## config.mk

```make
export PLATFORM = ihp-sg13g2
export DESIGN_NAME = uart_param_baud
export DESIGN_NICKNAME = d
export VERILOG_FILES = /design/src/rtl/uart_param_baud.sv
export SDC_FILE = /design/constraint.sdc
export NUM_CORES = 1
export LEC_CHECK = 0
export BUFFER_PORTS_ARGS = -buffer_cell sg13g2_buf_1
export CORE_MARGIN = 17
export CORE_UTILIZATION = 50
export CTS_CLUSTER_DIAMETER = 80
export DETAILED_ROUTE_END_ITERATION = 8
export PLACE_DENSITY = 0.81
export SKIP_CTS_REPAIR_TIMING = 1
export SLEW_MARGIN = 5
export SYNTH_ARGS = -nofsm -noshare
export SYNTH_HDL_FRONTEND = slang
export SYNTH_SLANG_ARGS = --single-unit
export TNS_END_PERCENT = 5
```

## constraint.sdc

```tcl
create_clock -name clk -period 1.45 [get_ports clk]
set_clock_uncertainty 0.15 [all_clocks]
set_input_delay 0.29 -clock clk [delete_from_list [all_inputs] [get_ports clk]]
set_output_delay 0.29 -clock clk [all_outputs]
set_load 0.02 [all_outputs]
```

## src/rtl/uart_param_baud.sv

```systemverilog
// Parametrised UART: configurable data width, parity and stop bits on both directions.
// RX words land in a power-of-two FIFO with sticky parity, framing and overflow flags.
module uart_param_baud #(
  parameter int unsigned clock_freq = 100_000_000,
  parameter int unsigned baud_rate  = 115200,
  parameter int unsigned data_bits  = 8,
  parameter int unsigned parity     = 0,
  parameter int unsigned stop_bits  = 1,
  parameter int unsigned fifo_depth = 16
) (
  input  logic                        clk,
  input  logic                        rst,
  input  logic                        rx,
  output logic                        tx,
  input  logic [data_bits-1:0]        tx_data,
  input  logic                        tx_start,
  output logic                        tx_idle,
  output logic                        tx_done,
  output logic [data_bits-1:0]        rx_data,
  output logic                        rx_valid,
  input  logic                        rx_rd,
  output logic [$clog2(fifo_depth):0] rx_count,
  output logic                        rx_perr,
  output logic                        rx_ferr,
  output logic                        rx_ovf,
  input  logic                        rx_clr
);

  localparam int unsigned Div    = (clock_freq + baud_rate / 2) / baud_rate;
  localparam int unsigned Hdiv   = Div / 2;
  localparam int unsigned CntW   = $clog2(Div + 1);
  localparam int unsigned AddrW  = $clog2(fifo_depth);
  localparam int unsigned CountW = AddrW + 1;

  localparam logic [CntW-1:0]   CntLast   = CntW'(Div - 1);
  localparam logic [CntW-1:0]   CntHalf   = CntW'(Hdiv - 1);
  localparam logic [2:0]        BitLast   = 3'(data_bits - 1);
  localparam logic [CountW-1:0] CountFull = CountW'(fifo_depth);
  localparam bit                HasParity = (parity != 0);
  localparam bit                OddParity = (parity == 1);
  localparam bit                TwoStop   = (stop_bits == 2);

  typedef enum logic [2:0] {StIdle, StStart, StData, StParity, StStop} state_e;

  // ---------------------------------------------------------------- transmitter
  state_e                tx_state_q, tx_state_d;
  logic [CntW-1:0]       tx_cnt_q, tx_cnt_d;
  logic [2:0]            tx_bit_q, tx_bit_d;
  logic [data_bits-1:0]  tx_shift_q, tx_shift_d;
  logic                  tx_par_q, tx_par_d;
  logic                  tx_stop_q, tx_stop_d;
  logic                  tx_line_q, tx_line_d;
  logic                  tx_done_q, tx_done_d;
  logic                  tx_tick;

  assign tx_tick = (tx_cnt_q == CntLast);

  always_comb begin
    tx_state_d = tx_state_q;
    tx_cnt_d   = tx_cnt_q;
    tx_bit_d   = tx_bit_q;
    tx_shift_d = tx_shift_q;
    tx_par_d   = tx_par_q;
    tx_stop_d  = tx_stop_q;
    tx_line_d  = tx_line_q;
    tx_done_d  = 1'b0;
    case (tx_state_q)
      StIdle: begin
        if (tx_start) begin
          tx_state_d = StStart;
          tx_cnt_d   = '0;
          tx_bit_d   = '0;
          tx_stop_d  = 1'b0;
          tx_shift_d = tx_data;
          tx_par_d   = OddParity ? ~^tx_data : ^tx_data;
          tx_line_d  = 1'b0;
        end
      end
      StStart: begin
        if (tx_tick) begin
          tx_cnt_d   = '0;
          tx_state_d = StData;
          tx_line_d  = tx_shift_q[0];
        end else begin
          tx_cnt_d = tx_cnt_q + CntW'(1);
        end
      end
      StData: begin
        if (tx_tick) begin
          tx_cnt_d = '0;
          if (tx_bit_q == BitLast) begin
            tx_state_d = HasParity ? StParity : StStop;
            tx_line_d  = HasParity ? tx_par_q : 1'b1;
          end else begin
            tx_bit_d   = tx_bit_q + 3'd1;
            tx_shift_d = tx_shift_q >> 1;
            tx_line_d  = tx_shift_q[1];
          end
        end else begin
          tx_cnt_d = tx_cnt_q + CntW'(1);
        end
      end
      StParity: begin
        if (tx_tick) begin
          tx_cnt_d   = '0;
          tx_state_d = StStop;
          tx_line_d  = 1'b1;
        end else begin
          tx_cnt_d = tx_cnt_q + CntW'(1);
        end
      end
      StStop: begin
        if (tx_tick) begin
          tx_cnt_d = '0;
          if (TwoStop && !tx_stop_q) begin
            tx_stop_d = 1'b1;
          end else begin
            tx_state_d = StIdle;
            tx_done_d  = 1'b1;
          end
        end else begin
          tx_cnt_d = tx_cnt_q + CntW'(1);
        end
      end
      default: tx_state_d = StIdle;
    endcase
  end

  always_ff @(posedge clk or negedge rst) begin
    if (!rst) begin
      tx_state_q <= StIdle;
      tx_cnt_q   <= '0;
      tx_bit_q   <= '0;
      tx_shift_q <= '0;
      tx_par_q   <= 1'b0;
      tx_stop_q  <= 1'b0;
      tx_line_q  <= 1'b1;
      tx_done_q  <= 1'b0;
    end else begin
      tx_state_q <= tx_state_d;
      tx_cnt_q   <= tx_cnt_d;
      tx_bit_q   <= tx_bit_d;
      tx_shift_q <= tx_shift_d;
      tx_par_q   <= tx_par_d;
      tx_stop_q  <= tx_stop_d;
      tx_line_q  <= tx_line_d;
      tx_done_q  <= tx_done_d;
    end
  end

  assign tx      = tx_line_q;
  assign tx_idle = (tx_state_q == StIdle);
  assign tx_done = tx_done_q;

  // ------------------------------------------------------------------- receiver
  logic [1:0]            sync_q;
  logic                  rx_s;
  logic                  rx_prev_q;
  state_e                rx_state_q, rx_state_d;
  logic [CntW-1:0]       rx_cnt_q, rx_cnt_d;
  logic [2:0]            rx_bit_q, rx_bit_d;
  logic [data_bits-1:0]  rx_shift_q, rx_shift_d;
  logic                  rx_pbad_q, rx_pbad_d;
  logic                  rx_tick;
  logic                  push, perr_set, ferr_set;

  assign rx_s    = sync_q[1];
  assign rx_tick = (rx_cnt_q == CntLast);

  always_comb begin
    rx_state_d = rx_state_q;
    rx_cnt_d   = rx_cnt_q;
    rx_bit_d   = rx_bit_q;
    rx_shift_d = rx_shift_q;
    rx_pbad_d  = rx_pbad_q;
    push       = 1'b0;
    perr_set   = 1'b0;
    ferr_set   = 1'b0;
    case (rx_state_q)
      StIdle: begin
        // Edge, not level: after a framing error the line must go high before re-arming.
        if (rx_prev_q && !rx_s) begin
          rx_state_d = StStart;
          rx_cnt_d   = '0;
        end
      end
      StStart: begin
        if (rx_cnt_q == CntHalf) begin
          rx_cnt_d   = '0;
          rx_bit_d   = '0;
          rx_pbad_d  = 1'b0;
          rx_state_d = rx_s ? StIdle : StData;
        end else begin
          rx_cnt_d = rx_cnt_q + CntW'(1);
        end
      end
      StData: begin
        if (rx_tick) begin
          rx_cnt_d   = '0;
          rx_shift_d = {rx_s, rx_shift_q[data_bits-1:1]};
          if (rx_bit_q == BitLast) begin
            rx_state_d = HasParity ? StParity : StStop;
          end else begin
            rx_bit_d = rx_bit_q + 3'd1;
          end
        end else begin
          rx_cnt_d = rx_cnt_q + CntW'(1);
        end
      end
      StParity: begin
        if (rx_tick) begin
          rx_cnt_d   = '0;
          rx_pbad_d  = rx_s ^ (OddParity ? ~^rx_shift_q : ^rx_shift_q);
          rx_state_d = StStop;
        end else begin
          rx_cnt_d = rx_cnt_q + CntW'(1);
        end
      end
      StStop: begin
        if (rx_tick) begin
          rx_cnt_d   = '0;
          push       = 1'b1;
          perr_set   = rx_pbad_q;
          ferr_set   = !rx_s;
          rx_state_d = StIdle;
        end else begin
          rx_cnt_d = rx_cnt_q + CntW'(1);
        end
      end
      default: rx_state_d = StIdle;
    endcase
  end

  always_ff @(posedge clk or negedge rst) begin
    if (!rst) begin
      sync_q     <= 2'b11;
      rx_prev_q  <= 1'b1;
      rx_state_q <= StIdle;
      rx_cnt_q   <= '0;
      rx_bit_q   <= '0;
      rx_shift_q <= '0;
      rx_pbad_q  <= 1'b0;
    end else begin
      sync_q     <= {sync_q[0], rx};
      rx_prev_q  <= rx_s;
      rx_state_q <= rx_state_d;
      rx_cnt_q   <= rx_cnt_d;
      rx_bit_q   <= rx_bit_d;
      rx_shift_q <= rx_shift_d;
      rx_pbad_q  <= rx_pbad_d;
    end
  end

  // ----------------------------------------------------------------------- FIFO
  logic [data_bits-1:0] mem_q [fifo_depth];
  logic [AddrW-1:0]     wr_ptr_q, rd_ptr_q;
  logic [CountW-1:0]    count_q;
  logic                 pop_ok, push_ok;

  assign pop_ok  = rx_rd && (count_q != '0);
  // A same-cycle pop frees the slot, so a push into a full FIFO is still accepted.
  assign push_ok = push && ((count_q != CountFull) || pop_ok);

  always_ff @(posedge clk or negedge rst) begin
    if (!rst) begin
      for (int i = 0; i < int'(fifo_depth); i++) mem_q[i] <= '0;
      wr_ptr_q <= '0;
      rd_ptr_q <= '0;
      count_q  <= '0;
    end else begin
      if (push_ok) begin
        mem_q[wr_ptr_q] <= rx_shift_q;
        wr_ptr_q        <= wr_ptr_q + AddrW'(1);
      end
      if (pop_ok) rd_ptr_q <= rd_ptr_q + AddrW'(1);
      if (push_ok && !pop_ok) count_q <= count_q + CountW'(1);
      else if (!push_ok && pop_ok) count_q <= count_q - CountW'(1);
    end
  end

  always_ff @(posedge clk or negedge rst) begin
    if (!rst) begin
      rx_perr <= 1'b0;
      rx_ferr <= 1'b0;
      rx_ovf  <= 1'b0;
    end else if (rx_clr) begin
      rx_perr <= 1'b0;
      rx_ferr <= 1'b0;
      rx_ovf  <= 1'b0;
    end else begin
      if (perr_set) rx_perr <= 1'b1;
      if (ferr_set) rx_ferr <= 1'b1;
      if (push && !push_ok) rx_ovf <= 1'b1;
    end
  end

  assign rx_data  = mem_q[rd_ptr_q];
  assign rx_valid = (count_q != '0);
  assign rx_count = count_q;

endmodule

```

# Word-level counts from Yosys, hierarchy flattened
# Index checks and enable logic that the tools add are counted.
[op_classes] add_sub_neg=8 mul=0 n_div=0 magnitude_cmp=3 n_eq_ne=28 shift=0 n_mux=65 bitwise_logic=3 reduce_logical=36
[ops] cell="$bwmux W128" n=1
[ops] cell="$mux W3" n=18
[ops] cell="$mux W10" n=5
[ops] cell="$mux W8" n=6
[ops] cell="$bmux W8 S4" n=1
[ops] cell="$demux W8 S4" n=1
[ops] cell="$pmux W10 S3" n=1
[ops] cell="$pmux W3 S5" n=2
[ops] cell="$ne A2 B2 Y1 const B" n=14
[ops] cell="$mux W1" n=21
[ops] cell="$add A10 B1 Y10 const B" n=2
[ops] cell="$eq A10 B10 Y1 const B" n=2
[ops] cell="$pmux W10 S2" n=1
[ops] cell="$pmux W8 S2" n=1
[ops] cell="$reduce_bool A2 Y1" n=8
[ops] cell="$eq A3 B2 Y1 const B" n=4
[ops] cell="$eq A3 B3 Y1 const B" n=4
[ops] cell="$pmux W3 S2" n=2
[ops] cell="$reduce_and A6 Y1" n=2
[ops] cell="$eq A10 B9 Y1 const B" n=1
[ops] cell="$ge A5 B5 Y1 const B" n=2
[ops] cell="$mux W5" n=2
[ops] cell="$not A4 Y5" n=2
[ops] cell="$add A4 B1 Y4 const B" n=2
[ops] cell="other kinds (24)" n=38
[totals] register_bits=198 latchBits=0 ramBits=0 mem_bits_ro=0 input_bits=14 output_inout_bits=20 elab_cells=178 n_memories=0

# Logic depth before layout (Yosys ltp)
# Gate-level depths: netlist of run 1.
[depth] depth_word=8 mapped_depth=11 mapped_depth_nobuf=7

# Worst setup path before layout of run 1
# Ideal clock, no wire load.
[synth_path] kind="reg2out" from="reg rd_ptr_q[0]" to="out rx_data[2]" arrival_ns=1.249 required_time_ns=1.010 path_slack_ns=-0.239 stages_incl_launch_ff=5 path_buffers=2 cell_sequence="dfrbpq_1 buf_1 buf_1 mux4_1 mux4_1"
[synth_via] elab_chain_len=4
[synth_rtl] item="start: declaration" line_no="256" source="logic [AddrW-1:0] wr_ptr_q, rd_ptr_q;"
[synth_rtl] item="start signal: assignment" line_no="275" source="if (pop_ok) rd_ptr_q <= rd_ptr_q + AddrW'(1);"
[synth_rtl] item="$not A4 Y5 (not written as such)" line_no="297" source="assign rx_data = mem_q[rd_ptr_q];"
[synth_rtl] item="$bmux W8 S4" line_no="297"
[synth_rtl] item="$mux W8 (not written as such) (2 in series)" line_no="297"
[synth_rtl] item="end: declaration" line_no="19" source="output logic [data_bits-1:0] rx_data,"
# Every way passes these cells. The select of a mux whose other input is x is not followed.

# Worst setup path after layout of run 1
[layout_path] from="reg rd_ptr_q[0]" to="out rx_data[6]"
# Same word-level chain as after synthesis.

==> run_results.csv, run 1 <==
group,metric,value,unit
grt,grt_pass1_wl,46.6,mm
cells_and_area,post_route_cells_drive_above_1_share,15.8,%
placement,dpl.cell_count,888,
logic_synthesis,part_of_the_yosys_area_used_for_sequential_elements,55.1,%
route,drt_iter0_drc,268,
logic_synthesis,syn_inst_count,787,
setup_path,required_arrival_time_at_the_worst_endpoint,1010,ps
clock_network,worst_setup_hold_path_clk_slew,30,ps
grt,grt_start_max_net_pins,17,
route,num_vias,6369,
cells_and_area,n_antenna_cell,0,
power,p_leak,1040,nW
route,drc,0,
sta,relative_slew_slack,88.9,%
die,die_area,49200,um2
logic_synthesis,synth_nets,801,
status,outcome,"finished, violations left",
die,top_level_ports,34,
die,core,34700,um2
logic_synthesis,syn_avg_cell_area,22.4,um2
logic_synthesis,synth_compound_area_share,4.40,%
setup_path,end_kind,"output port",
placement,place.gp.congestion,0.485,
logic_synthesis,yosys.area_share.xor_xnor,2.64,%
sta,finalHoldViolations,0,
sta,grt_setup_unrepaired,"true",
logic_synthesis,ys_seq_elements,198,
power,power_density,742,nW/um2
setup_path,timing.critical_path.fanout_max,8,
die,row_count,49,
setup_path,critical_path.startpoint_type,"register",
power,max-vdd-ir-drop,28.3,mV
logic_synthesis,post_synth_main_area_contributors,"sg13g2_dfrbpq_1, sg13g2_mux2_1, sg13g2_mux4_1",
logic_synthesis,synth.mux.area_fraction,23.5,%
sta,worstMarginPinSlew,278,ps
clock_network,cts_buffers,49,
cells_and_area,number_of_fill_cells,1660,
route,drtAntennaViolNets,0,
power,power.total,0.0152,W
sta,pins_over_their_fanout_limit,1,
sta,setup_viol_count_final,114,
grt,first_global_vias,6839,
sta,fmax,0.536,GHz
clock_network,cts_sinks,198,
clock_network,cts_root_buf,"sg13g2_buf_8",
clock_network,htree_num_levels,5,
sta,final.min_clock_period,1860,ps
die,die-height,222,um
min_path,hold_path_class,"in2reg",
route,firstDrtPassIters,4,
setup_path,cp_data_arrival_time,1420,ps
cells_and_area,fin_util,59.2,%
placement,portBuffers,33,
setup_path,crit_type,"reg2out",
die,initial_utilization,50.8,%
cells_and_area,num-nets-final,959,
die,chipWidth,222,um
clock_network,clock_path_buffers,3,
status,failed_checks,"max-fanout violations, negative setup slack",
logic_synthesis,synth_simple_gate_area_share,9.49,%
logic_synthesis,main_combinational_cell_family_by_area_after_synthesis,"multiplexers",
clock_network,tritoncts_clock_tree,"done",
logic_synthesis,synthDistinctLibCells,36,
logic_synthesis,synth-warning-count,1,
flow_run,maxCapViolCount,0,
cells_and_area,area_delta_synth_final,16.4,%
cells_and_area,finish.cell_count_without_fillers,949,
clock_network,clock_latency,380,ps
grt,grt_util_all_layers,8.09,%
grt,antenna_found_initial,0,
grt,gr-total-overflow,0,
logic_synthesis,netlist.top_cell.by_area,"sg13g2_dfrbpq_1",
logic_synthesis,mappedNetlistArea,17600,um2
route,detail_route.vias_per_cell,6.71,
die,n_tap_cell,0,
sta,drv_slew,0,
route,drt_wl_total,29.3,mm
sta,final_worst_path_cycle_share,129,%
route,wl_per_cell,30.9,um
sta,setup_slack,-414,ps
placement,dpl.hpwl,21.0,mm
logic_synthesis,yosys.area.top_type_share,55.1,%
[critical path: stages, from the launching register on]
cell and delay (ps):
sg13g2_dfrbpq_2 220, sg13g2_buf_8 120, sg13g2_buf_1 110, sg13g2_mux4_1 230, sg13g2_mux2_1 120, sg13g2_nand2_1 50
sg13g2_o21ai_1 80, sg13g2_buf_2 120
[flip-flops by register name (all words and copies together), names as in the netlist, 2 cells and up]
signal      cells
tx_shift_q      8
rx_count        5
rx_shift_q      8
sync_q          2
rx_bit_q        3
wr_ptr_q        4
rd_ptr_q        4
tx_state_q      3
mem_q         128
rx_state_q      3
tx_bit_q        3
tx_cnt_q       10
rx_cnt_q       10
[power by group]
group          internal [W]  switching, W  total [W]
registers           0.00764      0.000110    0.00775
clock network       0.00329       0.00166    0.00494
logic               0.00161      0.000915    0.00253
total                0.0125       0.00268     0.0152
[placed cells by master (no fill, tap or decap), types with 11 or more instances in the layout]
master,count
sg13g2_nand2b_1,18
sg13g2_buf_4,12
sg13g2_nor2b_1,16
sg13g2_nand4_1,11
sg13g2_mux4_1,34
sg13g2_buf_8,53
sg13g2_o21ai_1,37
sg13g2_a21oi_1,29
sg13g2_nand3_1,22
sg13g2_nand2_1,34
sg13g2_buf_1,118
sg13g2_mux2_1,157
sg13g2_nor2_1,36
sg13g2_inv_1,21
sg13g2_xnor2_1,22
sg13g2_buf_2,33
sg13g2_buf_16,19
sg13g2_dfrbpq_1,194
[cells in the mapped netlist]
cell and number:
sg13g2_a21oi_1 33, sg13g2_nor4_2 2, sg13g2_buf_16 1, sg13g2_or4_1 3, sg13g2_buf_1 55, sg13g2_a21o_1 1
sg13g2_nand3b_1 2, sg13g2_a22oi_1 9, sg13g2_or3_1 2, sg13g2_nor2b_2 1, sg13g2_inv_1 17, sg13g2_or2_1 2
sg13g2_buf_4 11, sg13g2_xnor2_1 22, sg13g2_nand3_1 22, sg13g2_nor3_2 1, sg13g2_and4_1 3, sg13g2_nand2b_1 19
sg13g2_and3_1 3, sg13g2_dfrbpq_1 198, sg13g2_nor2_2 1, sg13g2_o21ai_1 37, sg13g2_nand2_2 1, sg13g2_nor2_1 38
sg13g2_mux2_1 157, sg13g2_mux4_1 34, sg13g2_and2_1 6, sg13g2_xor2_1 10, sg13g2_nor4_1 7, sg13g2_nor2b_1 18
sg13g2_a221oi_1 2, sg13g2_buf_2 13, sg13g2_nor3_1 5, sg13g2_buf_8 2, sg13g2_nand2_1 38, sg13g2_nand4_1 11
[routing by layer]
layer   up-vias  share of wire, %  track usage [%]  wire (um)
Metal3      105                45             13.2      13100
Metal4        2               2.3          0.00891        663
Metal1     3296                 -                -          -
Metal2     2966                53             19.9      15500
Metal5        -             0.017                0          5
[worst paths after layout]
path | depth (start not counted) | endpoint | from | slack, ps
worst max-delay path | 7 | rx_data[6] | rd_ptr_q[0] | -410
worst min-delay path | 3 | tx_state_q[0] | tx_start | 30
worst max register to register | 9 | mem_q[95] | rx_cnt_q[1] | -130
worst min register to register | 0 | sync_q[1] | sync_q[0] | 50
max in group asynchronous | 5 | mem_q[125] | rst | 550
min in group asynchronous | 2 | rx_state_q[2] | rst | 60
[logic make-up after synthesis]
group / count (synthesis)
AO/OA/AOI/OAI: 82
AND/OR/NAND/NOR: 185
buffers and inverters: 99
flip-flops: 198
multiplexers: 191
XOR/XNOR: 32
[area by class of cell]
cell class / instances / area, um2 / share of cell area [%]
Inverter: 17 / 99.8 / 0.487
Timing Repair Buffer: 189 / 1990 / 9.69
Clock inverter: 6 / 32.7 / 0.159
Clock buffer: 49 / 1500 / 7.33
Sequential cell: 198 / 9710 / 47.3
Multi-Input combinational cell: 490 / 7180 / 35.0
[through the flow]
step	setup WS, ps	TNS, ps	hold WS (ps)	area [um2]
floorplan	-106	-11870	33.6	17700
global placement	-81.2	-7700	38.4	18700
detailed placement	-147	-11640	40.1	18700
CTS	-499	-17590	-148	20200
global route	-490	-19390	18.6	20500
finish	-414	-11290	33.8	20500
(Power assumes the default switching activity.)
==> run 2: changes to the inputs <==
CAP_MARGIN = 20   (was unset)
PLACE_DENSITY = 0.72   (was 0.81)
==> run 2 against run 1 <==
  * The run still ends with max-fanout violations, negative setup slack unresolved
  * Critical path type unchanged
  * First-iteration DRC count up 33%
  * Sequential power about the same
  * Design area increased by 0.64%
  * Sequential share of layout area shrank 0.27 points
  * Flip-flop and latch count stayed put
  * Combinational power rose by 4%
  * Clock power about the same
  * Die area unchanged
==> run_results.csv, run 2 (synthesis gave the netlist of run 1 again) <==
group,metric,value,unit
cells_and_area,layout_commonest_cell,"sg13g2_dfrbpq_1",
sta,final_worst_path_cycle_share,126,%
cells_and_area,number_of_fill_cells,1608,
sta,grt_setup_unrepaired,"true",
setup_path,reg2reg_to,"mem_q[94]",
power,p_leak,1050,nW
sta,drv_slew,0,
route,drc,0,
min_path,worst_hold_path.endpoint,"tx_state_q[0]",
clock_network,cts_buffers,49,
placement,portBuffers,33,
route,drt_wl_total,30.2,mm
min_path,min_path_cells,3,
status,outcome,"finished, violations left",
setup_path,end_kind,"output port",
setup_path,rr_worst_depth,9,
setup_path,regToRegSetupSlack,-140,ps
power,power_density,743,nW/um2
sta,worstMarginPinSlew,333,ps
min_path,hold_path_class,"in2reg",
die,n_tap_cell,0,
cells_and_area,reg.largest.list,"mem_q (128), rx_cnt_q (10), tx_cnt_q (10)",
die,core,34700,um2
setup_path,timing.critical_path.fanout_max,8,
setup_path,timing.rr.start,"rx_cnt_q[1]",
cells_and_area,layout.cells.most_common_list,"sg13g2_dfrbpq_1, sg13g2_mux2_1, sg13g2_buf_1",
setup_path,required_arrival_time_at_the_worst_endpoint,1010,ps
route,num_vias,6540,
die,initial_utilization,50.8,%
sta,pins_over_their_fanout_limit,1,
placement,dpl.hpwl,22.4,mm
setup_path,setup.worst_path.start,"rd_ptr_q[0]",
grt,grt_pass1_wl,47.5,mm
cells_and_area,largest_register,"mem_q",
clock_network,clock_path_buffers,3,
sta,finalHoldViolations,0,
die,row_count,49,
setup_path,crit_type,"reg2out",
route,metal2_length,16.3,mm
sta,whs,44.2,ps
die,die_area,49200,um2
die,die-height,222,um
cells_and_area,largest_register_ff_count,128,
cells_and_area,fin_util,59.5,%
route,wl_per_cell,31.3,um
grt,antenna_found_initial,0,
route,firstDrtPassIters,4,
route,drtAntennaViolNets,0,
route,dr_wl_metal3,13.1,mm
clock_network,cts_root_buf,"sg13g2_buf_8",
placement,placement.setup.worst_slack,-163,ps
cells_and_area,area_delta_synth_final,17.2,%
flow_run,maxCapViolCount,0,
route,metal4WireLength,772,um
grt,first_global_vias,7001,
clock_network,cts_sinks,198,
die,chipWidth,222,um
cells_and_area,post_route_cells_drive_above_1_share,17.1,%
placement,place.gp.congestion,0.498,
sta,setup_slack,-380,ps
sta,setup_viol_count_final,139,
route,detail_route.vias_per_cell,6.79,
sta,fmax,0.546,GHz
sta,final.min_clock_period,1830,ps
power,max-vdd-ir-drop,24.6,mV
grt,grt_start_max_net_pins,17,
sta,relative_slew_slack,86.7,%
clock_network,tritoncts_clock_tree,"done",
clock_network,worst_setup_hold_path_clk_slew,30,ps
die,top_level_ports,34,
route,drt_iter0_drc,356,
clock_network,clock_latency,370,ps
grt,grt_util_all_layers,8.22,%
cells_and_area,num-nets-final,972,
grt,gr-total-overflow,0,
min_path,worstHoldStart,"tx_start",
cells_and_area,n_antenna_cell,0,
clock_network,htree_num_levels,5,
status,failed_checks,"max-fanout violations, negative setup slack",
setup_path,cp_data_arrival_time,1390,ps
setup_path,critical_path.startpoint_type,"register",
-- run 2: changes by cell type in the layout (fill, tap and decap cells not counted), moves of 4 or more --
cell	change
sg13g2_buf_8	-5
sg13g2_buf_2	+16
sg13g2_buf_4	+5
sg13g2_buf_1	-4
-- run 2: layout make-up --
class | count | area, um2 | share of cell area [%]
sequential | 198 | 9710 | 47.1
timing repair buffer | 202 | 2140 | 10.4
clock inverter | 6 | 32.7 | 0.158
clock buffer | 50 | 1510 | 7.32
inverter | 17 | 94.3 | 0.457
multi-input combinational | 490 | 7150 | 34.6
-- run 2: critical path, cell delays in order, from the launching register on --
cell and delay (ps):
sg13g2_dfrbpq_2 200, sg13g2_buf_16 90, sg13g2_buf_16 90, sg13g2_buf_1 90, sg13g2_mux4_1 230, sg13g2_mux4_1 200, sg13g2_buf_2 110
-- run 2: worst max path at each step --
stage / cells after the start / end / slack (ps)
global route: 7 / rx_data[1] / -470
floorplan: 10 / mem_q[72] / -110
global placement: 9 / mem_q[33] / -160
CTS: 5 / rx_data[1] / -440
detailed placement: 9 / mem_q[34] / -160
finish: 6 / rx_data[0] / -380
-- run 2: per-layer routing --
| metal | up-vias | GRT usage [%] | share of wire (%) |
|---|---|---|---|
| Metal5 | - | 0 | 0 |
| Metal4 | 0 | 0.0446 | 2.6 |
| Metal3 | 149 | 12.9 | 43 |
| Metal2 | 3059 | 20.8 | 54 |
| Metal1 | 3332 | - | - |
-- run 2: through the flow --
step	setup TNS, ps	power, W	cell area (um2)	cells
2_1_floorplan	-11870	0.00953	17700	787
3_3_place_gp	-13010	0.0102	18800	902
3_5_place_dp	-14280	0.0103	18800	902
4_1_cts	-20700	0.0152	20300	958
5_1_grt	-29770	0.0157	20600	963
6_report	-16700	0.0153	20600	963
-- run 2: power by group --
group | switching, W | internal (W) | total (W)
logic | 0.000965 | 0.00168 | 0.00264
registers | 0.000103 | 0.00764 | 0.00775
clock network | 0.00165 | 0.00329 | 0.00494
==> run 3: changes to the inputs <==
CTS_BUF_LIST = sg13g2_buf_4 sg13g2_buf_8   (was unset)
==> run 3 against run 2 <==
  * The flow still finishes with violations (max-fanout violations, negative setup slack)
  * Combinational power down 5%
  * Routed wire length fell by 0.30%
  * Clock power fell by 19%
  * Core utilization shrank 1.3 points
  * Worst hold slack better by 1.1 ps
  * Non-clock buffer count down 2
  * Critical path depth grew 1
  * Die area is the same
  * Global-route usage down 0.059 points
  * Via count increased by 0.61%
  * Count of clock-buffer cells in the layout fell by 1
  * Sequential power barely moved
  * Critical path type unchanged
==> run_results.csv, run 3 (synthesis gave the netlist of run 1 again) <==
group,metric,value,unit
grt,grt_util_metal2,20.5,%
sta,final_worst_path_cycle_share,121,%
cells_and_area,n_antenna_cell,0,
cells_and_area,post_route_cells_drive_above_1_share,17.0,%
route,drtAntennaViolNets,0,
grt,grt_start_max_net_pins,17,
cells_and_area,num-nets-final,970,
sta,worstMarginPinSlew,344,ps
cells_and_area,layout_commonest_cell,"sg13g2_dfrbpq_1",
flow_run,maxCapViolCount,0,
grt,grt_busiest_layer,"Metal2",
sta,fin_tns_setup,-14870,ps
grt,grt_pass1_wl,47.2,mm
placement,dpl.hpwl,22.4,mm
power,max-vdd-ir-drop,17.8,mV
die,top_level_ports,34,
power,p_leak,1060,nW
sta,grt_setup_unrepaired,"true",
sta,drv_slew,0,
setup_path,timing.rr.start,"rx_cnt_q[6]",
cells_and_area,reg.largest.list,"mem_q (128), rx_cnt_q (10), tx_cnt_q (10)",
route,drt_iter0_drc,350,
grt,grt_util_all_layers,8.16,%
status,outcome,"finished, violations left",
clock_network,clock_path_buffers,3,
grt,grt_util_metal4,0.0713,%
grt,antenna_found_initial,0,
die,core,34700,um2
cells_and_area,area_delta_synth_final,14.7,%
grt,first_global_vias,6983,
status,failed_checks,"max-fanout violations, negative setup slack",
clock_network,cts_root_buf,"sg13g2_buf_8",
die,n_tap_cell,0,
placement,place.gp.congestion,0.498,
route,wl_per_cell,31.3,um
setup_path,setup.worst_path.start,"rd_ptr_q[0]",
die,die_area,49200,um2
sta,final.min_clock_period,1760,ps
cells_and_area,number_of_fill_cells,1656,
route,firstDrtPassIters,5,
die,chipWidth,222,um
setup_path,cp_data_arrival_time,1320,ps
power,power_density,706,nW/um2
setup_path,rr_worst_depth,8,
route,detail_route.vias_per_cell,6.85,
die,die-height,222,um
setup_path,crit_type,"reg2out",
min_path,worstHoldStart,"sync_q[0]",
cells_and_area,largest_register_ff_count,128,
route,drt_wl_total,30.1,mm
die,initial_utilization,50.8,%
setup_path,critical_path.startpoint_type,"register",
cells_and_area,fin_area,20200,um2
min_path,min_path_cells,0,
clock_network,cts_buffers,49,
sta,setup_viol_count_final,138,
min_path,hold_path_class,"reg2reg",
clock_network,htree_num_levels,5,
sta,pins_over_their_fanout_limit,1,
setup_path,timing.critical_path.fanout_max,8,
setup_path,end_kind,"output port",
route,drc,0,
clock_network,cts_sinks,198,
sta,fmax,0.568,GHz
placement,portBuffers,33,
sta,relative_slew_slack,86.3,%
grt,gr-total-overflow,0,
placement,dpl-instance-area,18800,um2
grt,groute.layer.metal3.usage,12.9,%
clock_network,tritoncts_clock_tree,"done",
sta,setup_slack,-312,ps
cells_and_area,largest_register,"mem_q",
clock_network,worst_setup_hold_path_clk_slew,30,ps
cells_and_area,layout.cells.most_common_list,"sg13g2_dfrbpq_1, sg13g2_mux2_1, sg13g2_buf_1",
clock_network,clock_latency,310,ps
setup_path,required_arrival_time_at_the_worst_endpoint,1010,ps
die,row_count,49,
power,power.total,0.0143,W
sta,finalHoldViolations,0,
route,num_vias,6580,
run 3: area by class of cell:
class / count / area (um2) / area share (%)
sequential: 198 / 9710 / 48.1
multi-input combinational: 490 / 7150 / 35.4
timing repair buffer: 200 / 2060 / 10.2
clock buffer: 49 / 1160 / 5.72
inverter: 17 / 94.3 / 0.467
clock inverter: 7 / 38.1 / 0.189
run 3: final timing paths:
kind,end,slack [ps]
hold / removal,sync_q[1],50
hold reg to reg,sync_q[1],50
max in group asynchronous,rd_ptr_q[3],570
setup / recovery,rx_data[1],-310
min in group asynchronous,rx_state_q[0],130
setup reg to reg,mem_q[23],-140
run 3: worst max-delay path, stage by stage, from the launching register on:
cell and delay, ps:
sg13g2_dfrbpq_2 200, sg13g2_buf_16 90, sg13g2_buf_8 80, sg13g2_mux4_1 240
sg13g2_mux2_1 160, sg13g2_nand2_1 50, sg13g2_o21ai_1 70, sg13g2_buf_2 120
run 3: through the flow:
stage	util, %	setup WS, ps	instances	hold WS (ps)
after floorplan	-	-106	787	33.6
after CTS	57.6	-378	958	-75.8
final	58.3	-312	961	45.2
after global placement	54.2	-160	902	37.8
after global routing	58.3	-399	961	48.5
after detailed placement	54.2	-163	902	39.1
run 3: where the power goes:
part	internal (W)	switching (W)
clock	0.00249	0.00152
sequential	0.00764	0.0000992
combinational	0.00159	0.000933
run 3: routing by layer:
metal,share of wire [%],wire length [um]
Metal4,2.5,767
Metal3,43,13000
Metal5,0,0
Metal2,54,16400
